### src/rtl/mio_pkg.sv
// Shared MIO types: arbiter state encoding, bus-owner encoding and address
// region codes (address bits [31:28]).
// No ports; imported by the arbiter and its interface users.
package mio_pkg;

  typedef enum logic [1:0] {
    IDLE    = 2'd0,
    XFER    = 2'd1,
    RD_WAIT = 2'd2
  } state_t;

  localparam logic OWN_CPU = 1'b0;
  localparam logic OWN_DMA = 1'b1;

  localparam logic [3:0] REGION_RAM   = 4'h0;
  localparam logic [3:0] REGION_BUF   = 4'hC;
  localparam logic [3:0] REGION_VRAM  = 4'hD;
  localparam logic [3:0] REGION_GPIO0 = 4'hE;
  localparam logic [3:0] REGION_GPIO1 = 4'hF;

endpackage

### src/rtl/mio_arbiter_if.sv
// Bundle of the CPU port, DMA port and MIO bus-side signals of mio_arbiter.
// Ports: none; modport slave is the arbiter view, modport master is the
// environment view (both masters plus the bus decoder returning read data).
interface mio_arbiter_if;

  logic        cpu_req;
  logic        cpu_we;
  logic [31:0] cpu_addr;
  logic [31:0] cpu_wdata;
  logic        cpu_ack;
  logic [31:0] cpu_rdata;
  logic        cpu_rvalid;

  logic        dma_req;
  logic        dma_we;
  logic [31:0] dma_addr;
  logic [31:0] dma_wdata;
  logic        dma_last;
  logic        dma_ack;
  logic [31:0] dma_rdata;
  logic        dma_rvalid;

  logic [31:0] addr_bus;
  logic [31:0] bus_wdata;
  logic        bus_we;
  logic [31:0] bus_rdata;
  logic        owner;

  modport slave (
    input  cpu_req, cpu_we, cpu_addr, cpu_wdata,
    output cpu_ack, cpu_rdata, cpu_rvalid,
    input  dma_req, dma_we, dma_addr, dma_wdata, dma_last,
    output dma_ack, dma_rdata, dma_rvalid,
    output addr_bus, bus_wdata, bus_we, owner,
    input  bus_rdata
  );

  modport master (
    output cpu_req, cpu_we, cpu_addr, cpu_wdata,
    input  cpu_ack, cpu_rdata, cpu_rvalid,
    output dma_req, dma_we, dma_addr, dma_wdata, dma_last,
    input  dma_ack, dma_rdata, dma_rvalid,
    input  addr_bus, bus_wdata, bus_we, owner,
    output bus_rdata
  );

endinterface

### src/rtl/mio_arbiter.sv
// Two-master (CPU, DMA) arbiter sharing the single MIO bus port.
// Latency: ack same cycle as request, bus driven next cycle, read data
// registered two cycles after that. Backpressure: a master holds req and
// payload until its ack; acks only appear while the bus is free.
// Ports: clk, rst_n (async active-low), io (mio_arbiter_if.slave).
module mio_arbiter
  import mio_pkg::*;
#(
  parameter int STARVE_LIM = 8,
  parameter int MAX_BURST  = 16
) (
  input logic         clk,
  input logic         rst_n,
  mio_arbiter_if.slave io
);

  localparam int WAIT_W  = $clog2(STARVE_LIM + 1);
  localparam int BURST_W = $clog2(MAX_BURST + 1);

  state_t             state_q, state_d;
  logic [31:0]        addr_q, addr_d;
  logic [31:0]        wdata_q, wdata_d;
  logic               we_q, we_d;
  logic               owner_q, owner_d;
  logic [WAIT_W-1:0]  dma_wait_q, dma_wait_d;
  logic               dma_lock_q, dma_lock_d;
  logic [BURST_W-1:0] burst_cnt_q, burst_cnt_d;
  logic [31:0]        cpu_rdata_q, cpu_rdata_d;
  logic [31:0]        dma_rdata_q, dma_rdata_d;
  logic               cpu_rvalid_q, cpu_rvalid_d;
  logic               dma_rvalid_q, dma_rvalid_d;

  logic               bus_free;
  logic               starved;
  logic               dma_win;
  logic               cpu_ack_c;
  logic               dma_ack_c;
  logic [BURST_W-1:0] burst_nxt;

  always_comb begin
    state_d      = state_q;
    addr_d       = addr_q;
    wdata_d      = wdata_q;
    we_d         = we_q;
    owner_d      = owner_q;
    dma_wait_d   = dma_wait_q;
    dma_lock_d   = dma_lock_q;
    burst_cnt_d  = burst_cnt_q;
    cpu_rdata_d  = cpu_rdata_q;
    dma_rdata_d  = dma_rdata_q;
    cpu_rvalid_d = 1'b0;
    dma_rvalid_d = 1'b0;
    cpu_ack_c    = 1'b0;
    dma_ack_c    = 1'b0;
    burst_nxt    = burst_cnt_q + BURST_W'(1);

    // A read in XFER occupies the bus for its RAM latency cycle; a write
    // or the latency cycle itself can overlap the next grant.
    bus_free = (state_q == IDLE) || (state_q == RD_WAIT) ||
               ((state_q == XFER) && we_q);
    starved  = dma_wait_q >= WAIT_W'(STARVE_LIM);
    // DMA wins when locked in a burst, starved, or uncontested.
    dma_win  = io.dma_req && (dma_lock_q || starved || !io.cpu_req);

    if (bus_free) begin
      dma_ack_c = dma_win;
      cpu_ack_c = io.cpu_req && !dma_win;
    end

    if (!bus_free) begin
      state_d = RD_WAIT;
    end else if (cpu_ack_c || dma_ack_c) begin
      state_d = XFER;
    end else begin
      state_d = IDLE;
    end

    if (dma_ack_c) begin
      addr_d  = io.dma_addr;
      wdata_d = io.dma_wdata;
      we_d    = io.dma_we;
      owner_d = OWN_DMA;
    end else if (cpu_ack_c) begin
      addr_d  = io.cpu_addr;
      wdata_d = io.cpu_wdata;
      we_d    = io.cpu_we;
      owner_d = OWN_CPU;
    end

    // owner_q still names the read's master here: a grant taken in this
    // same cycle only updates owner_q at the closing edge.
    if (state_q == RD_WAIT) begin
      if (owner_q == OWN_DMA) begin
        dma_rdata_d  = io.bus_rdata;
        dma_rvalid_d = 1'b1;
      end else begin
        cpu_rdata_d  = io.bus_rdata;
        cpu_rvalid_d = 1'b1;
      end
    end

    if (dma_ack_c) begin
      dma_wait_d = '0;
    end else if (io.dma_req && (dma_wait_q != WAIT_W'(STARVE_LIM))) begin
      dma_wait_d = dma_wait_q + WAIT_W'(1);
    end

    // The beat that opens a burst is counted, so MAX_BURST acks in total
    // end the lock and let a waiting CPU in.
    if (dma_ack_c) begin
      if (io.dma_last || (burst_nxt == BURST_W'(MAX_BURST))) begin
        dma_lock_d  = 1'b0;
        burst_cnt_d = '0;
      end else begin
        dma_lock_d  = 1'b1;
        burst_cnt_d = burst_nxt;
      end
    end
  end

  always_ff @(posedge clk or negedge rst_n) begin
    if (!rst_n) begin
      state_q      <= IDLE;
      addr_q       <= '0;
      wdata_q      <= '0;
      we_q         <= 1'b0;
      owner_q      <= OWN_CPU;
      dma_wait_q   <= '0;
      dma_lock_q   <= 1'b0;
      burst_cnt_q  <= '0;
      cpu_rdata_q  <= '0;
      dma_rdata_q  <= '0;
      cpu_rvalid_q <= 1'b0;
      dma_rvalid_q <= 1'b0;
    end else begin
      state_q      <= state_d;
      addr_q       <= addr_d;
      wdata_q      <= wdata_d;
      we_q         <= we_d;
      owner_q      <= owner_d;
      dma_wait_q   <= dma_wait_d;
      dma_lock_q   <= dma_lock_d;
      burst_cnt_q  <= burst_cnt_d;
      cpu_rdata_q  <= cpu_rdata_d;
      dma_rdata_q  <= dma_rdata_d;
      cpu_rvalid_q <= cpu_rvalid_d;
      dma_rvalid_q <= dma_rvalid_d;
    end
  end

  assign io.cpu_ack    = cpu_ack_c;
  assign io.dma_ack    = dma_ack_c;
  assign io.cpu_rdata  = cpu_rdata_q;
  assign io.dma_rdata  = dma_rdata_q;
  assign io.cpu_rvalid = cpu_rvalid_q;
  assign io.dma_rvalid = dma_rvalid_q;
  // Bus outputs decode straight from registered state so an async reset
  // removes the strobe and address without waiting for a clock.
  assign io.addr_bus   = (state_q == IDLE) ? '0 : addr_q;
  assign io.bus_wdata  = (state_q == IDLE) ? '0 : wdata_q;
  assign io.bus_we     = (state_q == XFER) && we_q;
  assign io.owner      = owner_q;

endmodule

### src/flat_wrapper.sv
// flat-port wrapper written by rule: the top's interface ports become plain ports
module mio_arbiter_flat import mio_pkg::*;
#(
  parameter int STARVE_LIM = 8,
  parameter int MAX_BURST  = 16
)
  (clk, rst_n, io_cpu_req, io_cpu_we, io_cpu_addr, io_cpu_wdata, io_cpu_ack, io_cpu_rdata, io_cpu_rvalid, io_dma_req, io_dma_we, io_dma_addr, io_dma_wdata, io_dma_last, io_dma_ack, io_dma_rdata, io_dma_rvalid, io_addr_bus, io_bus_wdata, io_bus_we, io_owner, io_bus_rdata);
  mio_arbiter_if io_i ();
  input logic clk;
  input logic rst_n;
  input wire logic [$bits(io_i.cpu_req)-1:0] io_cpu_req;
  input wire logic [$bits(io_i.cpu_we)-1:0] io_cpu_we;
  input wire logic [$bits(io_i.cpu_addr)-1:0] io_cpu_addr;
  input wire logic [$bits(io_i.cpu_wdata)-1:0] io_cpu_wdata;
  output wire logic [$bits(io_i.cpu_ack)-1:0] io_cpu_ack;
  output wire logic [$bits(io_i.cpu_rdata)-1:0] io_cpu_rdata;
  output wire logic [$bits(io_i.cpu_rvalid)-1:0] io_cpu_rvalid;
  input wire logic [$bits(io_i.dma_req)-1:0] io_dma_req;
  input wire logic [$bits(io_i.dma_we)-1:0] io_dma_we;
  input wire logic [$bits(io_i.dma_addr)-1:0] io_dma_addr;
  input wire logic [$bits(io_i.dma_wdata)-1:0] io_dma_wdata;
  input wire logic [$bits(io_i.dma_last)-1:0] io_dma_last;
  output wire logic [$bits(io_i.dma_ack)-1:0] io_dma_ack;
  output wire logic [$bits(io_i.dma_rdata)-1:0] io_dma_rdata;
  output wire logic [$bits(io_i.dma_rvalid)-1:0] io_dma_rvalid;
  output wire logic [$bits(io_i.addr_bus)-1:0] io_addr_bus;
  output wire logic [$bits(io_i.bus_wdata)-1:0] io_bus_wdata;
  output wire logic [$bits(io_i.bus_we)-1:0] io_bus_we;
  output wire logic [$bits(io_i.owner)-1:0] io_owner;
  input wire logic [$bits(io_i.bus_rdata)-1:0] io_bus_rdata;
  assign io_i.cpu_req = io_cpu_req;
  assign io_i.cpu_we = io_cpu_we;
  assign io_i.cpu_addr = io_cpu_addr;
  assign io_i.cpu_wdata = io_cpu_wdata;
  assign io_cpu_ack = io_i.cpu_ack;
  assign io_cpu_rdata = io_i.cpu_rdata;
  assign io_cpu_rvalid = io_i.cpu_rvalid;
  assign io_i.dma_req = io_dma_req;
  assign io_i.dma_we = io_dma_we;
  assign io_i.dma_addr = io_dma_addr;
  assign io_i.dma_wdata = io_dma_wdata;
  assign io_i.dma_last = io_dma_last;
  assign io_dma_ack = io_i.dma_ack;
  assign io_dma_rdata = io_i.dma_rdata;
  assign io_dma_rvalid = io_i.dma_rvalid;
  assign io_addr_bus = io_i.addr_bus;
  assign io_bus_wdata = io_i.bus_wdata;
  assign io_bus_we = io_i.bus_we;
  assign io_owner = io_i.owner;
  assign io_i.bus_rdata = io_bus_rdata;
  mio_arbiter #(.STARVE_LIM(STARVE_LIM), .MAX_BURST(MAX_BURST)) u_core (.clk(clk), .rst_n(rst_n), .io(io_i));
endmodule
### config.mk
export PLATFORM = asap7
export DESIGN_NAME = mio_arbiter_flat
export DESIGN_NICKNAME = d
export VERILOG_FILES = /design/src/rtl/mio_pkg.sv /design/src/rtl/mio_arbiter_if.sv /design/src/rtl/mio_arbiter.sv /design/src/flat_wrapper.sv
export SDC_FILE = /design/constraint.sdc
export NUM_CORES = 1
export LEC_CHECK = 0
export ABC_AREA = 0
export BUFFER_PORTS_ARGS = -buffer_cell BUFx4_ASAP7_75t_R
export CELL_PAD_IN_SITES_DETAIL_PLACEMENT = 0
export CELL_PAD_IN_SITES_GLOBAL_PLACEMENT = 1
export CORE_UTILIZATION = 30
export CORNER = WC
export CTS_CLUSTER_SIZE = 8
export DETAILED_ROUTE_END_ITERATION = 8
export GPL_ROUTABILITY_DRIVEN = 0
export PLACE_DENSITY_LB_ADDON = 0.1
export SETUP_SLACK_MARGIN = 10.0
export SYNTH_ARGS = -nofsm -noshare
export SYNTH_HDL_FRONTEND = slang
export SYNTH_SLANG_ARGS = --single-unit
export TNS_END_PERCENT = 20
### constraint.sdc
# times in ps, capacitances in fF
create_clock -name clk -period 830 [get_ports clk]
set_clock_uncertainty 10 [all_clocks]
set_input_delay 207.5 -clock clk [delete_from_list [all_inputs] [get_ports clk]]
set_output_delay 207.5 -clock clk [all_outputs]
set_load 1 [all_outputs]
==> results of run 1 <==
area by class of cell:
type / instances / area share
Clock buffer: 21 / 0.02804
Inverter: 80 / 0.02445
Sequential cell: 144 / 0.3737
Multi-Input combinational cell: 367 / 0.2756
Tie cell: 144 / 0.04311
Timing Repair Buffer: 313 / 0.2201
Clock inverter: 11 / 0.007884
Tap cell: 136 / 0.02715
layout by cell type, fill, tap and decap left out, types with 3 or more instances in the layout:
| master | count |
|---|---|
| AOI22x1 | 65 |
| BUFx4 | 300 |
| NAND2x1 | 5 |
| AND2x2 | 4 |
| OAI21x1 | 3 |
| NOR2x1 | 130 |
| INVx3 | 5 |
| AOI21x1 | 3 |
| AND3x1 | 6 |
| INVx1 | 77 |
| OR4x1 | 5 |
| AO21x1 | 65 |
| DFFASRHQNx1 | 144 |
| OA21x2 | 5 |
| OAI22x1 | 65 |
| BUFx10 | 17 |
| BUFx5 | 5 |
| INVx4 | 5 |
| BUFx6f | 5 |
| BUFx8 | 3 |
| TIEHIx1 | 144 |
stage by stage:
step | std cells | area (um2) | total power [uW]
CTS | 1216 | 146.1 | 969.1
detailed placement | 1184 | 140.8 | 815.7
global placement | 1184 | 140.8 | 816.0
global route | 1216 | 146.1 | 999.5
finish | 1216 | 146.1 | 955.9
floorplan | 787 | 109.6 | 622.0
flip-flops by register name, indices dropped and copies added, names as in the netlist, 2 cells and up:
signal and count:
u_core.io.cpu_rdata 32, u_core.burst_cnt_q 5, u_core.addr_q 32, u_core.wdata_q 32, u_core.io.dma_rdata 32, u_core.dma_wait_q 4, u_core.state_q 2
where the power goes:
| part | leakage (uW) | total [uW] | internal (uW) | switching, uW |
|---|---|---|---|---|
| combinational | 1.02 | 473 | 253 | 219 |
| clock | 0.0987 | 151 | 84.9 | 66.2 |
| sequential | 0.347 | 332 | 270 | 61.3 |
logic make-up after synthesis:
| group | count (synthesis) | share of synthesized area |
|---|---|---|
| simple gates | 156 | 0.1337 |
| xor+xnor | 1 | 0.001551 |
| buf+inv | 132 | 0.08236 |
| other cells | 1 | 0.0004231 |
| compound gates | 210 | 0.2540 |
| flops | 144 | 0.5280 |
worst min-delay path by stage:
stage                     cells after the start                      end
final                                         1  u_core.io.cpu_rdata[10]
after global routing                          1  u_core.io.cpu_rdata[10]
after CTS                                     1        u_core.wdata_q[4]
after detailed placement                      1    u_core.burst_cnt_q[3]
after global placement                        1    u_core.burst_cnt_q[3]
after floorplan                               1    u_core.burst_cnt_q[3]
layer usage:
| metal | part of all wire | vias to the layer above |
|---|---|---|
| M1 | - | 2877 |
| M3 | 0.42 | 464 |
| M5 | 0.078 | 0 |
| M2 | 0.39 | 4196 |
| M7 | 0 | - |
| M4 | 0.11 | 184 |
| M6 | 0 | 0 |
==> flow_summary.json, run 1 <==
{
  "outcome": "completed",
  "pin_count": 301,
  "drtIter0Drc": 156,
  "num_rows": 68,
  "fmax_mhz": 1363,
  "critPathCaptureType": "primary output",
  "fin_crit_ps": 733.8,
  "seq_area_frac_synth": 0.5280,
  "crit_start": "u_core.state_q[0]",
  "antenna_left": 0,
  "critPathCapture": "io_bus_wdata[27]",
  "pre_cts_slack_ps": 177.1,
  "critical_path_class": "reg -> out",
  "total_leakage_power_uw": 1.467,
  "path_buf_inv": 2,
  "globalRouteOverflowTotal": 0,
  "synth_flop_cell": "DFFASRHQNx1",
  "worst_ep_arrival_time_ps": 516,
  "r2r_start": "u_core.we_q",
  "routedWlPerCell_um": 2.261,
  "diodes": 0,
  "setup_viol": 0,
  "rsz0062_at_grt": "no",
  "slew_violations": 0,
  "yosysMostFrequentCell": "DFFASRHQNx1",
  "fp.dieH_um": 20.56,
  "seq_area_um2": 54.59,
  "grt_util_m3": 0.1346,
  "yosysTopAreaCellShare": 0.5280,
  "worst_slew_pin_slew_ps": 311.0,
  "path_max_fanout": 20,
  "final_nets": 1234,
  "syn-cell-area_um2": 103.4,
  "wl_m2_um": 1074,
  "via_count": 7721,
  "hp-class": "in -> async",
  "fp.dieArea_um2": 422.9,
  "worstSetupPathDepth": 4,
  "dr_wl_m3_um": 1159,
  "cts_hold_buf": 0,
  "first_global_vias": 7364,
  "multi_input_area_um2": 40.27,
  "fin_crit_sh": 0.8841,
  "die_w_um": 20.56,
  "crit_chain": "AND2x2, BUFx5, NOR2x1, BUFx4",
  "power_density_mw_per_mm2": 6543,
  "r2r_end": "u_core.addr_q[26]",
  "fin_ws_ps": 96.22,
  "wl_m4_um": 300,
  "fill_cells": 1801,
  "cp.required_ps": 613,
  "grt_start_max_net_pins": 81,
  "cts_resized": 0,
  "clockBufferDepth": 2,
  "cts_buffers": 17,
  "coreArea_um2": 340.1,
  "cts_tree": "built",
  "htree_levels": 4,
  "place_hpwl_um": 2018,
  "synth.distinct_cells": 26,
  "cpMaxStageDelayCell": "AND2x2",
  "area_growth_pct": 41.31,
  "fin_setup_tns_ps": 0,
  "drive_above_1_share": 0.3361,
  "remaining_drc_errors": 0,
  "cap_violations": 0,
  "grt.busiest_layer": "M2",
  "holdWs_ps": 70.75,
  "synthTopCellsByCount": "144 x DFFASRHQNx1, 130 x NOR2x1, 77 x INVx1",
  "clk_latency_ps": 126,
  "ys.warnings.count": 1,
  "ys_ff_latch": 144,
  "synth_top_area_cell": "DFFASRHQNx1",
  "critPathTopFamily": "buffers and inverters",
  "grt_pass1_wl_um": 4204,
  "dr.pass1.iters": 4,
  "root_buffer": "BUFx4",
  "cp_slowest_stage_delay_ps": 107,
  "ir_worst_vdd_uv": 1472,
  "post-route-util": 0.4296,
  "async_flop_share": 1.000,
  "clkTransAtPathRegs_ps": 23,
  "start_util": 0.3040,
  "viasPerCell": 6.350,
  "clock_sinks": 144,
  "drt_wl_total_um": 2749,
  "r2r_setup_slack_ps": 262,
  "syn_area_per_cell_um2": 0.1605,
  "cts_setup_buffers": 0,
  "portBuffers": 300,
  "hold_violations": 0,
  "synth_cells": 644,
  "crit_path_start_kind": "flip-flop",
  "m2_usage": 0.1769,
  "use_m4": 0.04689,
  "grt_usage": 0.08005,
  "slew_headroom": 0.02821,
  "rr_worst_depth": 6,
  "synth.area.top_cells": "DFFASRHQNx1 53%, NOR2x1 11%, AOI22x1 9.2%, OAI22x1 9.2%, AO21x1 5.7%"
}
Note: power is estimated with default switching activity, not from simulation.
==> run 2: changes to the inputs <==
==> constraint.sdc (replaced) <==
# times in ps, capacitances in fF
create_clock -name clk -period 920 [get_ports clk]
set_clock_uncertainty 10 [all_clocks]
set_input_delay 230 -clock clk [delete_from_list [all_inputs] [get_ports clk]]
set_output_delay 230 -clock clk [all_outputs]
set_load 1 [all_outputs]
==> run 2 against run 1 <==
Net effect:
- critical path depth did not move
- via count rose by 0.28%
- cell count barely moved
- register-to-register slack improved by 42 ps
- sequential share of layout area rose by 0.071 points
==> flow_summary.json, run 2 (synthesis results as in run 1) <==
{
  "critPathTopFamily": "simple AND/OR/NAND/NOR gates",
  "pwr-share-clk": 0.160,
  "slew_headroom": 0.1558,
  "path_max_fanout": 22,
  "htree_levels": 4,
  "drive_above_1_share": 0.3355,
  "r2r_start": "u_core.we_q",
  "fin_ws_ps": 133.3,
  "cp.required_ps": 680,
  "portBuffers": 300,
  "fin_cells": 1215,
  "diodes": 0,
  "r2r_setup_slack_ps": 304,
  "setup_viol": 0,
  "hold_violations": 0,
  "worstSetupPathDepth": 4,
  "globalRouteOverflowTotal": 0,
  "path_buf_inv": 2,
  "grt_pass1_wl_um": 4196,
  "first_global_vias": 7247,
  "cp_slowest_stage_delay_ps": 126,
  "critical_path_class": "reg -> out",
  "fp.dieArea_um2": 422.9,
  "cap_violations": 0,
  "grt_usage": 0.07991,
  "pin_count": 301,
  "cts_tree": "built",
  "fp.dieH_um": 20.56,
  "viasPerCell": 6.373,
  "p_total_uw": 863.2,
  "drtIter0Drc": 200,
  "via_count": 7743,
  "final_nets": 1233,
  "routedWlPerCell_um": 2.258,
  "p_seq_frac": 0.347,
  "place_hpwl_um": 1989,
  "area_growth_pct": 41.04,
  "final_common_cell": "BUFx4",
  "coreArea_um2": 340.1,
  "num_rows": 68,
  "total_leakage_power_uw": 1.465,
  "clk_latency_ps": 125,
  "clkTransAtPathRegs_ps": 23,
  "fill_cells": 1779,
  "die_w_um": 20.56,
  "root_buffer": "BUFx4",
  "p_switching_uw": 309.0,
  "dr_wl_m3_um": 1136,
  "cpMaxStageDelayCell": "AND2x2",
  "rsz0062_at_grt": "no",
  "p_int_uw": 552.8,
  "clockBufferDepth": 2,
  "crit_chain": "AND2x2, BUFx2, NOR2x1, BUFx4",
  "wl_m2_um": 1088,
  "fmax_mhz": 1271,
  "wl_m4_um": 300,
  "post-route-util": 0.4288,
  "cts_buffers": 17,
  "cts_setup_buffers": 0,
  "antenna_left": 0,
  "fin_setup_tns_ps": 0,
  "remaining_drc_errors": 0,
  "start_util": 0.3040,
  "power_frac_comb": 0.493,
  "crit_path_start_kind": "flip-flop",
  "power_density_mw_per_mm2": 5920,
  "worst_slew_pin_slew_ps": 270.1,
  "clock_sinks": 144,
  "drt_wl_total_um": 2743,
  "dp.cells": 1183,
  "fin_crit_ps": 786.7,
  "fin_crit_sh": 0.8551,
  "hp-class": "reg -> reg",
  "crit_start": "u_core.state_q[0]",
  "pre_cts_slack_ps": 221.8,
  "r2r_end": "u_core.addr_q[8]",
  "p_sw_frac": 0.3579,
  "worst_ep_arrival_time_ps": 547,
  "critPathCapture": "io_bus_wdata[19]",
  "outcome": "completed",
  "cts_hold_buf": 0,
  "critPathCaptureType": "primary output",
  "cts_resized": 0,
  "grt_start_max_net_pins": 74,
  "rr_worst_depth": 6,
  "final_cell_mix": "300 x BUFx4, 144 x DFFASRHQNx1, 144 x TIEHIx1",
  "slew_violations": 0,
  "ir_worst_vdd_uv": 1791,
  "dr.pass1.iters": 3
}
## run 2: changes by cell type in the layout (fill, tap and decap cells not counted), sizes merged
| cell | before | now |
|---|---|---|
| BUF | 334 | 337 |
| CKINVDC | 1 | 0 |
| INV | 90 | 87 |
## run 2: layout make-up
class,instances,area (um2),share of cell area
clock buffer,25,4.549,0.03120
clock inverter,7,0.5686,0.003900
inverter,80,3.572,0.02450
multi-input combinational,367,40.27,0.2762
sequential,144,54.59,0.3744
tap,136,3.966,0.02720
tie,144,6.299,0.04320
timing repair buffer,312,32.00,0.2195
## run 2: worst min path at each step
stage / start / end / slack [ps] / cells after the start
2_1_floorplan: u_core.burst_cnt_q[3] / u_core.burst_cnt_q[3] / 70 / 1
3_5_place_dp: u_core.burst_cnt_q[3] / u_core.burst_cnt_q[3] / 74 / 1
5_1_grt: u_core.addr_q[16] / u_core.addr_q[16] / 78 / 1
4_1_cts: u_core.burst_cnt_q[3] / u_core.burst_cnt_q[3] / 76 / 1
6_report: u_core.wdata_q[4] / u_core.wdata_q[4] / 76 / 1
3_3_place_gp: u_core.addr_q[14] / u_core.addr_q[14] / 76 / 1
## run 2: metrics by stage
stage / cell area [um2] / hold WS (ps)
floorplan: 109.6 / 70.28
global placement: 140.7 / 76.19
detailed placement: 140.7 / 74.21
CTS: 145.8 / 76.14
global route: 145.8 / 78.17
finish: 145.8 / 75.87
## run 2: power by group through the flow
| stage | sequential, uW | clock, uW | combinational, uW |
|---|---|---|---|
| floorplan | 296 | 0 | 265 |
| global placement | 302 | 0 | 433 |
| detailed placement | 303 | 0 | 432 |
| CTS | 300 | 142 | 433 |
| global route | 305 | 147 | 451 |
| finish | 300 | 138 | 425 |
## run 2: routing by layer
layer | global-route usage | up-vias | share of wire
M4 | 0.04553 | 190 | 0.11
M5 | 0.04403 | 0 | 0.079
M1 | - | 2875 | -
M7 | 0 | - | 0
M2 | 0.1778 | 4233 | 0.40
M3 | 0.1326 | 445 | 0.41
M6 | 0 | 0 | 0
==> run 3: changes to the inputs <==
--- a/config.mk
+++ b/config.mk
@@ -5,12 +5,13 @@
 export SDC_FILE = /design/constraint.sdc
 export NUM_CORES = 1
 export LEC_CHECK = 0
-export ABC_AREA = 0
+export ABC_AREA = 1
 export BUFFER_PORTS_ARGS = -buffer_cell BUFx4_ASAP7_75t_R
 export CELL_PAD_IN_SITES_DETAIL_PLACEMENT = 0
 export CELL_PAD_IN_SITES_GLOBAL_PLACEMENT = 1
 export CORE_UTILIZATION = 30
 export CORNER = WC
+export CTS_BUF_LIST = BUFx8_ASAP7_75t_R
 export CTS_CLUSTER_SIZE = 8
 export DETAILED_ROUTE_END_ITERATION = 8
 export GPL_ROUTABILITY_DRIVEN = 0
==> run 3 against run 2 <==
Net effect:
- area after synthesis is 13% higher
- worst hold slack improved by 15 ps
- combinational power rose by 26%
- maximum frequency is 2.1% lower
- via count grew 12%
- register-to-register slack gained 13 ps
- routed wire length is 14% higher
- sequential share of layout area is 3.0 points lower
- total power grew 8.5%
- largest cell class unchanged
- highest routed layer unchanged
==> flow_summary.json, run 3 <==
{
  "outcome": "completed",
  "worst_ep_arrival_time_ps": 564,
  "first_global_vias": 8433,
  "grt_pass1_wl_um": 4819,
  "synthTopCellsByCount": "144 x DFFASRHQNx1, 143 x INVx1, 135 x NOR2x1",
  "final_nets": 1436,
  "clk_latency_ps": 91,
  "fp.dieArea_um2": 471.5,
  "clkTransAtPathRegs_ps": 24,
  "synth_top_area_cell": "DFFASRHQNx1",
  "total_leakage_power_uw": 1.606,
  "cts_resized": 0,
  "fp.dieH_um": 21.71,
  "fin_crit_sh": 0.8737,
  "critPathCaptureType": "primary output",
  "fin_crit_ps": 803.8,
  "htree_levels": 4,
  "drive_above_1_share": 0.3240,
  "clock_sinks": 144,
  "path_max_fanout": 33,
  "dr.pass1.iters": 3,
  "rsz0062_at_grt": "no",
  "drtIter0Drc": 191,
  "multi_input_area_um2": 50.90,
  "async_flop_share": 1.000,
  "hold_violations": 0,
  "antenna_left": 0,
  "holdWs_ps": 91.25,
  "pin_count": 301,
  "synth_cells": 852,
  "synth_fa_ha_area_frac": 0,
  "slew_headroom": 0.1272,
  "final_cell_mix": "299 x BUFx4, 144 x INVx1, 144 x DFFASRHQNx1, 144 x TIEHIx1, 135 x NOR2x1",
  "seq_area_um2": 54.59,
  "synth.distinct_cells": 21,
  "yosysTopAreaCellShare": 0.4682,
  "globalRouteOverflowTotal": 0,
  "synth_xor_area_frac": 0.002751,
  "setup_viol": 0,
  "routedWlPerCell_um": 2.187,
  "worst_slew_pin_slew_ps": 279.3,
  "grt_start_max_net_pins": 76,
  "fmax_mhz": 1244,
  "ir_worst_vdd_uv": 1702,
  "die_w_um": 21.71,
  "remaining_drc_errors": 0,
  "cp.required_ps": 680,
  "slew_violations": 0,
  "area_growth_pct": 36.11,
  "start_util": 0.3051,
  "diodes": 0,
  "crit_path_start_kind": "flip-flop",
  "power_density_mw_per_mm2": 5902,
  "ys_ff_latch": 144,
  "synth-simple-area-share": 0.2227,
  "fin_setup_tns_ps": 0,
  "yosysMostFrequentCell": "DFFASRHQNx1",
  "final_common_cell": "BUFx4",
  "place_hpwl_um": 2248,
  "synth_comb_area_leader": "simple AND/OR/NAND/NOR gates",
  "synth_flop_cell": "DFFASRHQNx1",
  "cts_buffers": 17,
  "fin_ws_ps": 116.2,
  "cap_violations": 0,
  "pre_cts_slack_ps": 202.9,
  "cts_setup_buffers": 0,
  "syn_area_per_cell_um2": 0.1368,
  "grt_usage": 0.08168,
  "cts_tree": "built",
  "viasPerCell": 6.074,
  "cts_hold_buf": 0,
  "fill_cells": 2120,
  "hp-class": "reg -> reg",
  "ys.warnings.count": 1,
  "coreArea_um2": 382.1,
  "portBuffers": 300,
  "clockBufferDepth": 2,
  "root_buffer": "BUFx8",
  "syn-cell-area_um2": 116.6,
  "drt_wl_total_um": 3117,
  "synth.area.top_cells": "DFFASRHQNx1 47%, NOR2x1 10%, OAI22x1 8.1%, AOI21x1 6.8%, NAND2x1 5.9%",
  "critical_path_class": "reg -> out",
  "synth-compound-area-share": 0.2111,
  "seq_area_frac_synth": 0.4682,
  "via_count": 8656,
  "num_rows": 72
}
[run 3: cell count changes after synthesis, moves of 6 or more]
cell / change
NAND2x1: +73
AOI22x1: -65
OAI21x1: +6
AND2x2: +63
AOI21x1: +65
INVx1: +66
[run 3: worst paths after layout]
path | startpoint | end | slack [ps] | depth (start not counted)
setup / recovery | u_core.state_q[0] | io_dma_ack | 116 | 5
hold / removal | u_core.wdata_q[11] | u_core.wdata_q[11] | 91 | 3
setup reg to reg | u_core.state_q[1] | u_core.wdata_q[20] | 316 | 7
hold reg to reg | u_core.wdata_q[11] | u_core.wdata_q[11] | 91 | 3
max in group asynchronous | rst_n | u_core.io.dma_rdata[11] | 531 | 2
min in group asynchronous | rst_n | u_core.io.cpu_rdata[11] | 128 | 1
[run 3: layout make-up]
| class | count | share of cell area |
|---|---|---|
| Clock inverter | 10 | 0.004685 |
| Clock buffer | 21 | 0.02315 |
| Tap cell | 144 | 0.02646 |
| Inverter | 144 | 0.03996 |
| Multi-Input combinational cell | 506 | 0.3207 |
| Tie cell | 144 | 0.03969 |
| Sequential cell | 144 | 0.3440 |
| Timing Repair Buffer | 312 | 0.2014 |
[run 3: cell families after synthesis]
logic type / Yosys count
flops: 144
simple gates: 292
buf+inv: 201
compound gates: 212
xor+xnor: 2
other cells: 1
[run 3: where the power goes]
group          internal, uW  switching (uW)
Clock                  63.5            54.9
Sequential              247            35.4
Combinational           274             261
Total                   584             351
[run 3: through the flow]
step,util,cell area (um2),total power [uW],instances
3_3_place_gp,0.4038,154.3,828.3,1394
5_1_grt,0.4153,158.7,983.0,1425
2_1_floorplan,-,122.9,643.8,995
6_report,0.4153,158.7,936.7,1425
4_1_cts,0.4153,158.7,949.4,1425
3_5_place_dp,0.4038,154.3,828.3,1394
[run 3: critical path, cell delays in order, from the launching register on]
cell and delay [ps]:
DFFASRHQNx1 110, INVx1 35, OAI21x1 49, INVx4 81
NOR2x2 111, BUFx4 77
[run 3: per-layer routing]
| metal | vias to the layer above | global-route usage | routed length (um) |
|---|---|---|---|
| M2 | 4599 | 0.1781 | 1215 |
| M5 | 0 | 0.04731 | 269 |
| M7 | - | 0 | 0 |
| M3 | 494 | 0.1433 | 1347 |
| M6 | 0 | 0 | 0 |
| M4 | 221 | 0.03805 | 284 |
| M1 | 3342 | - | - |
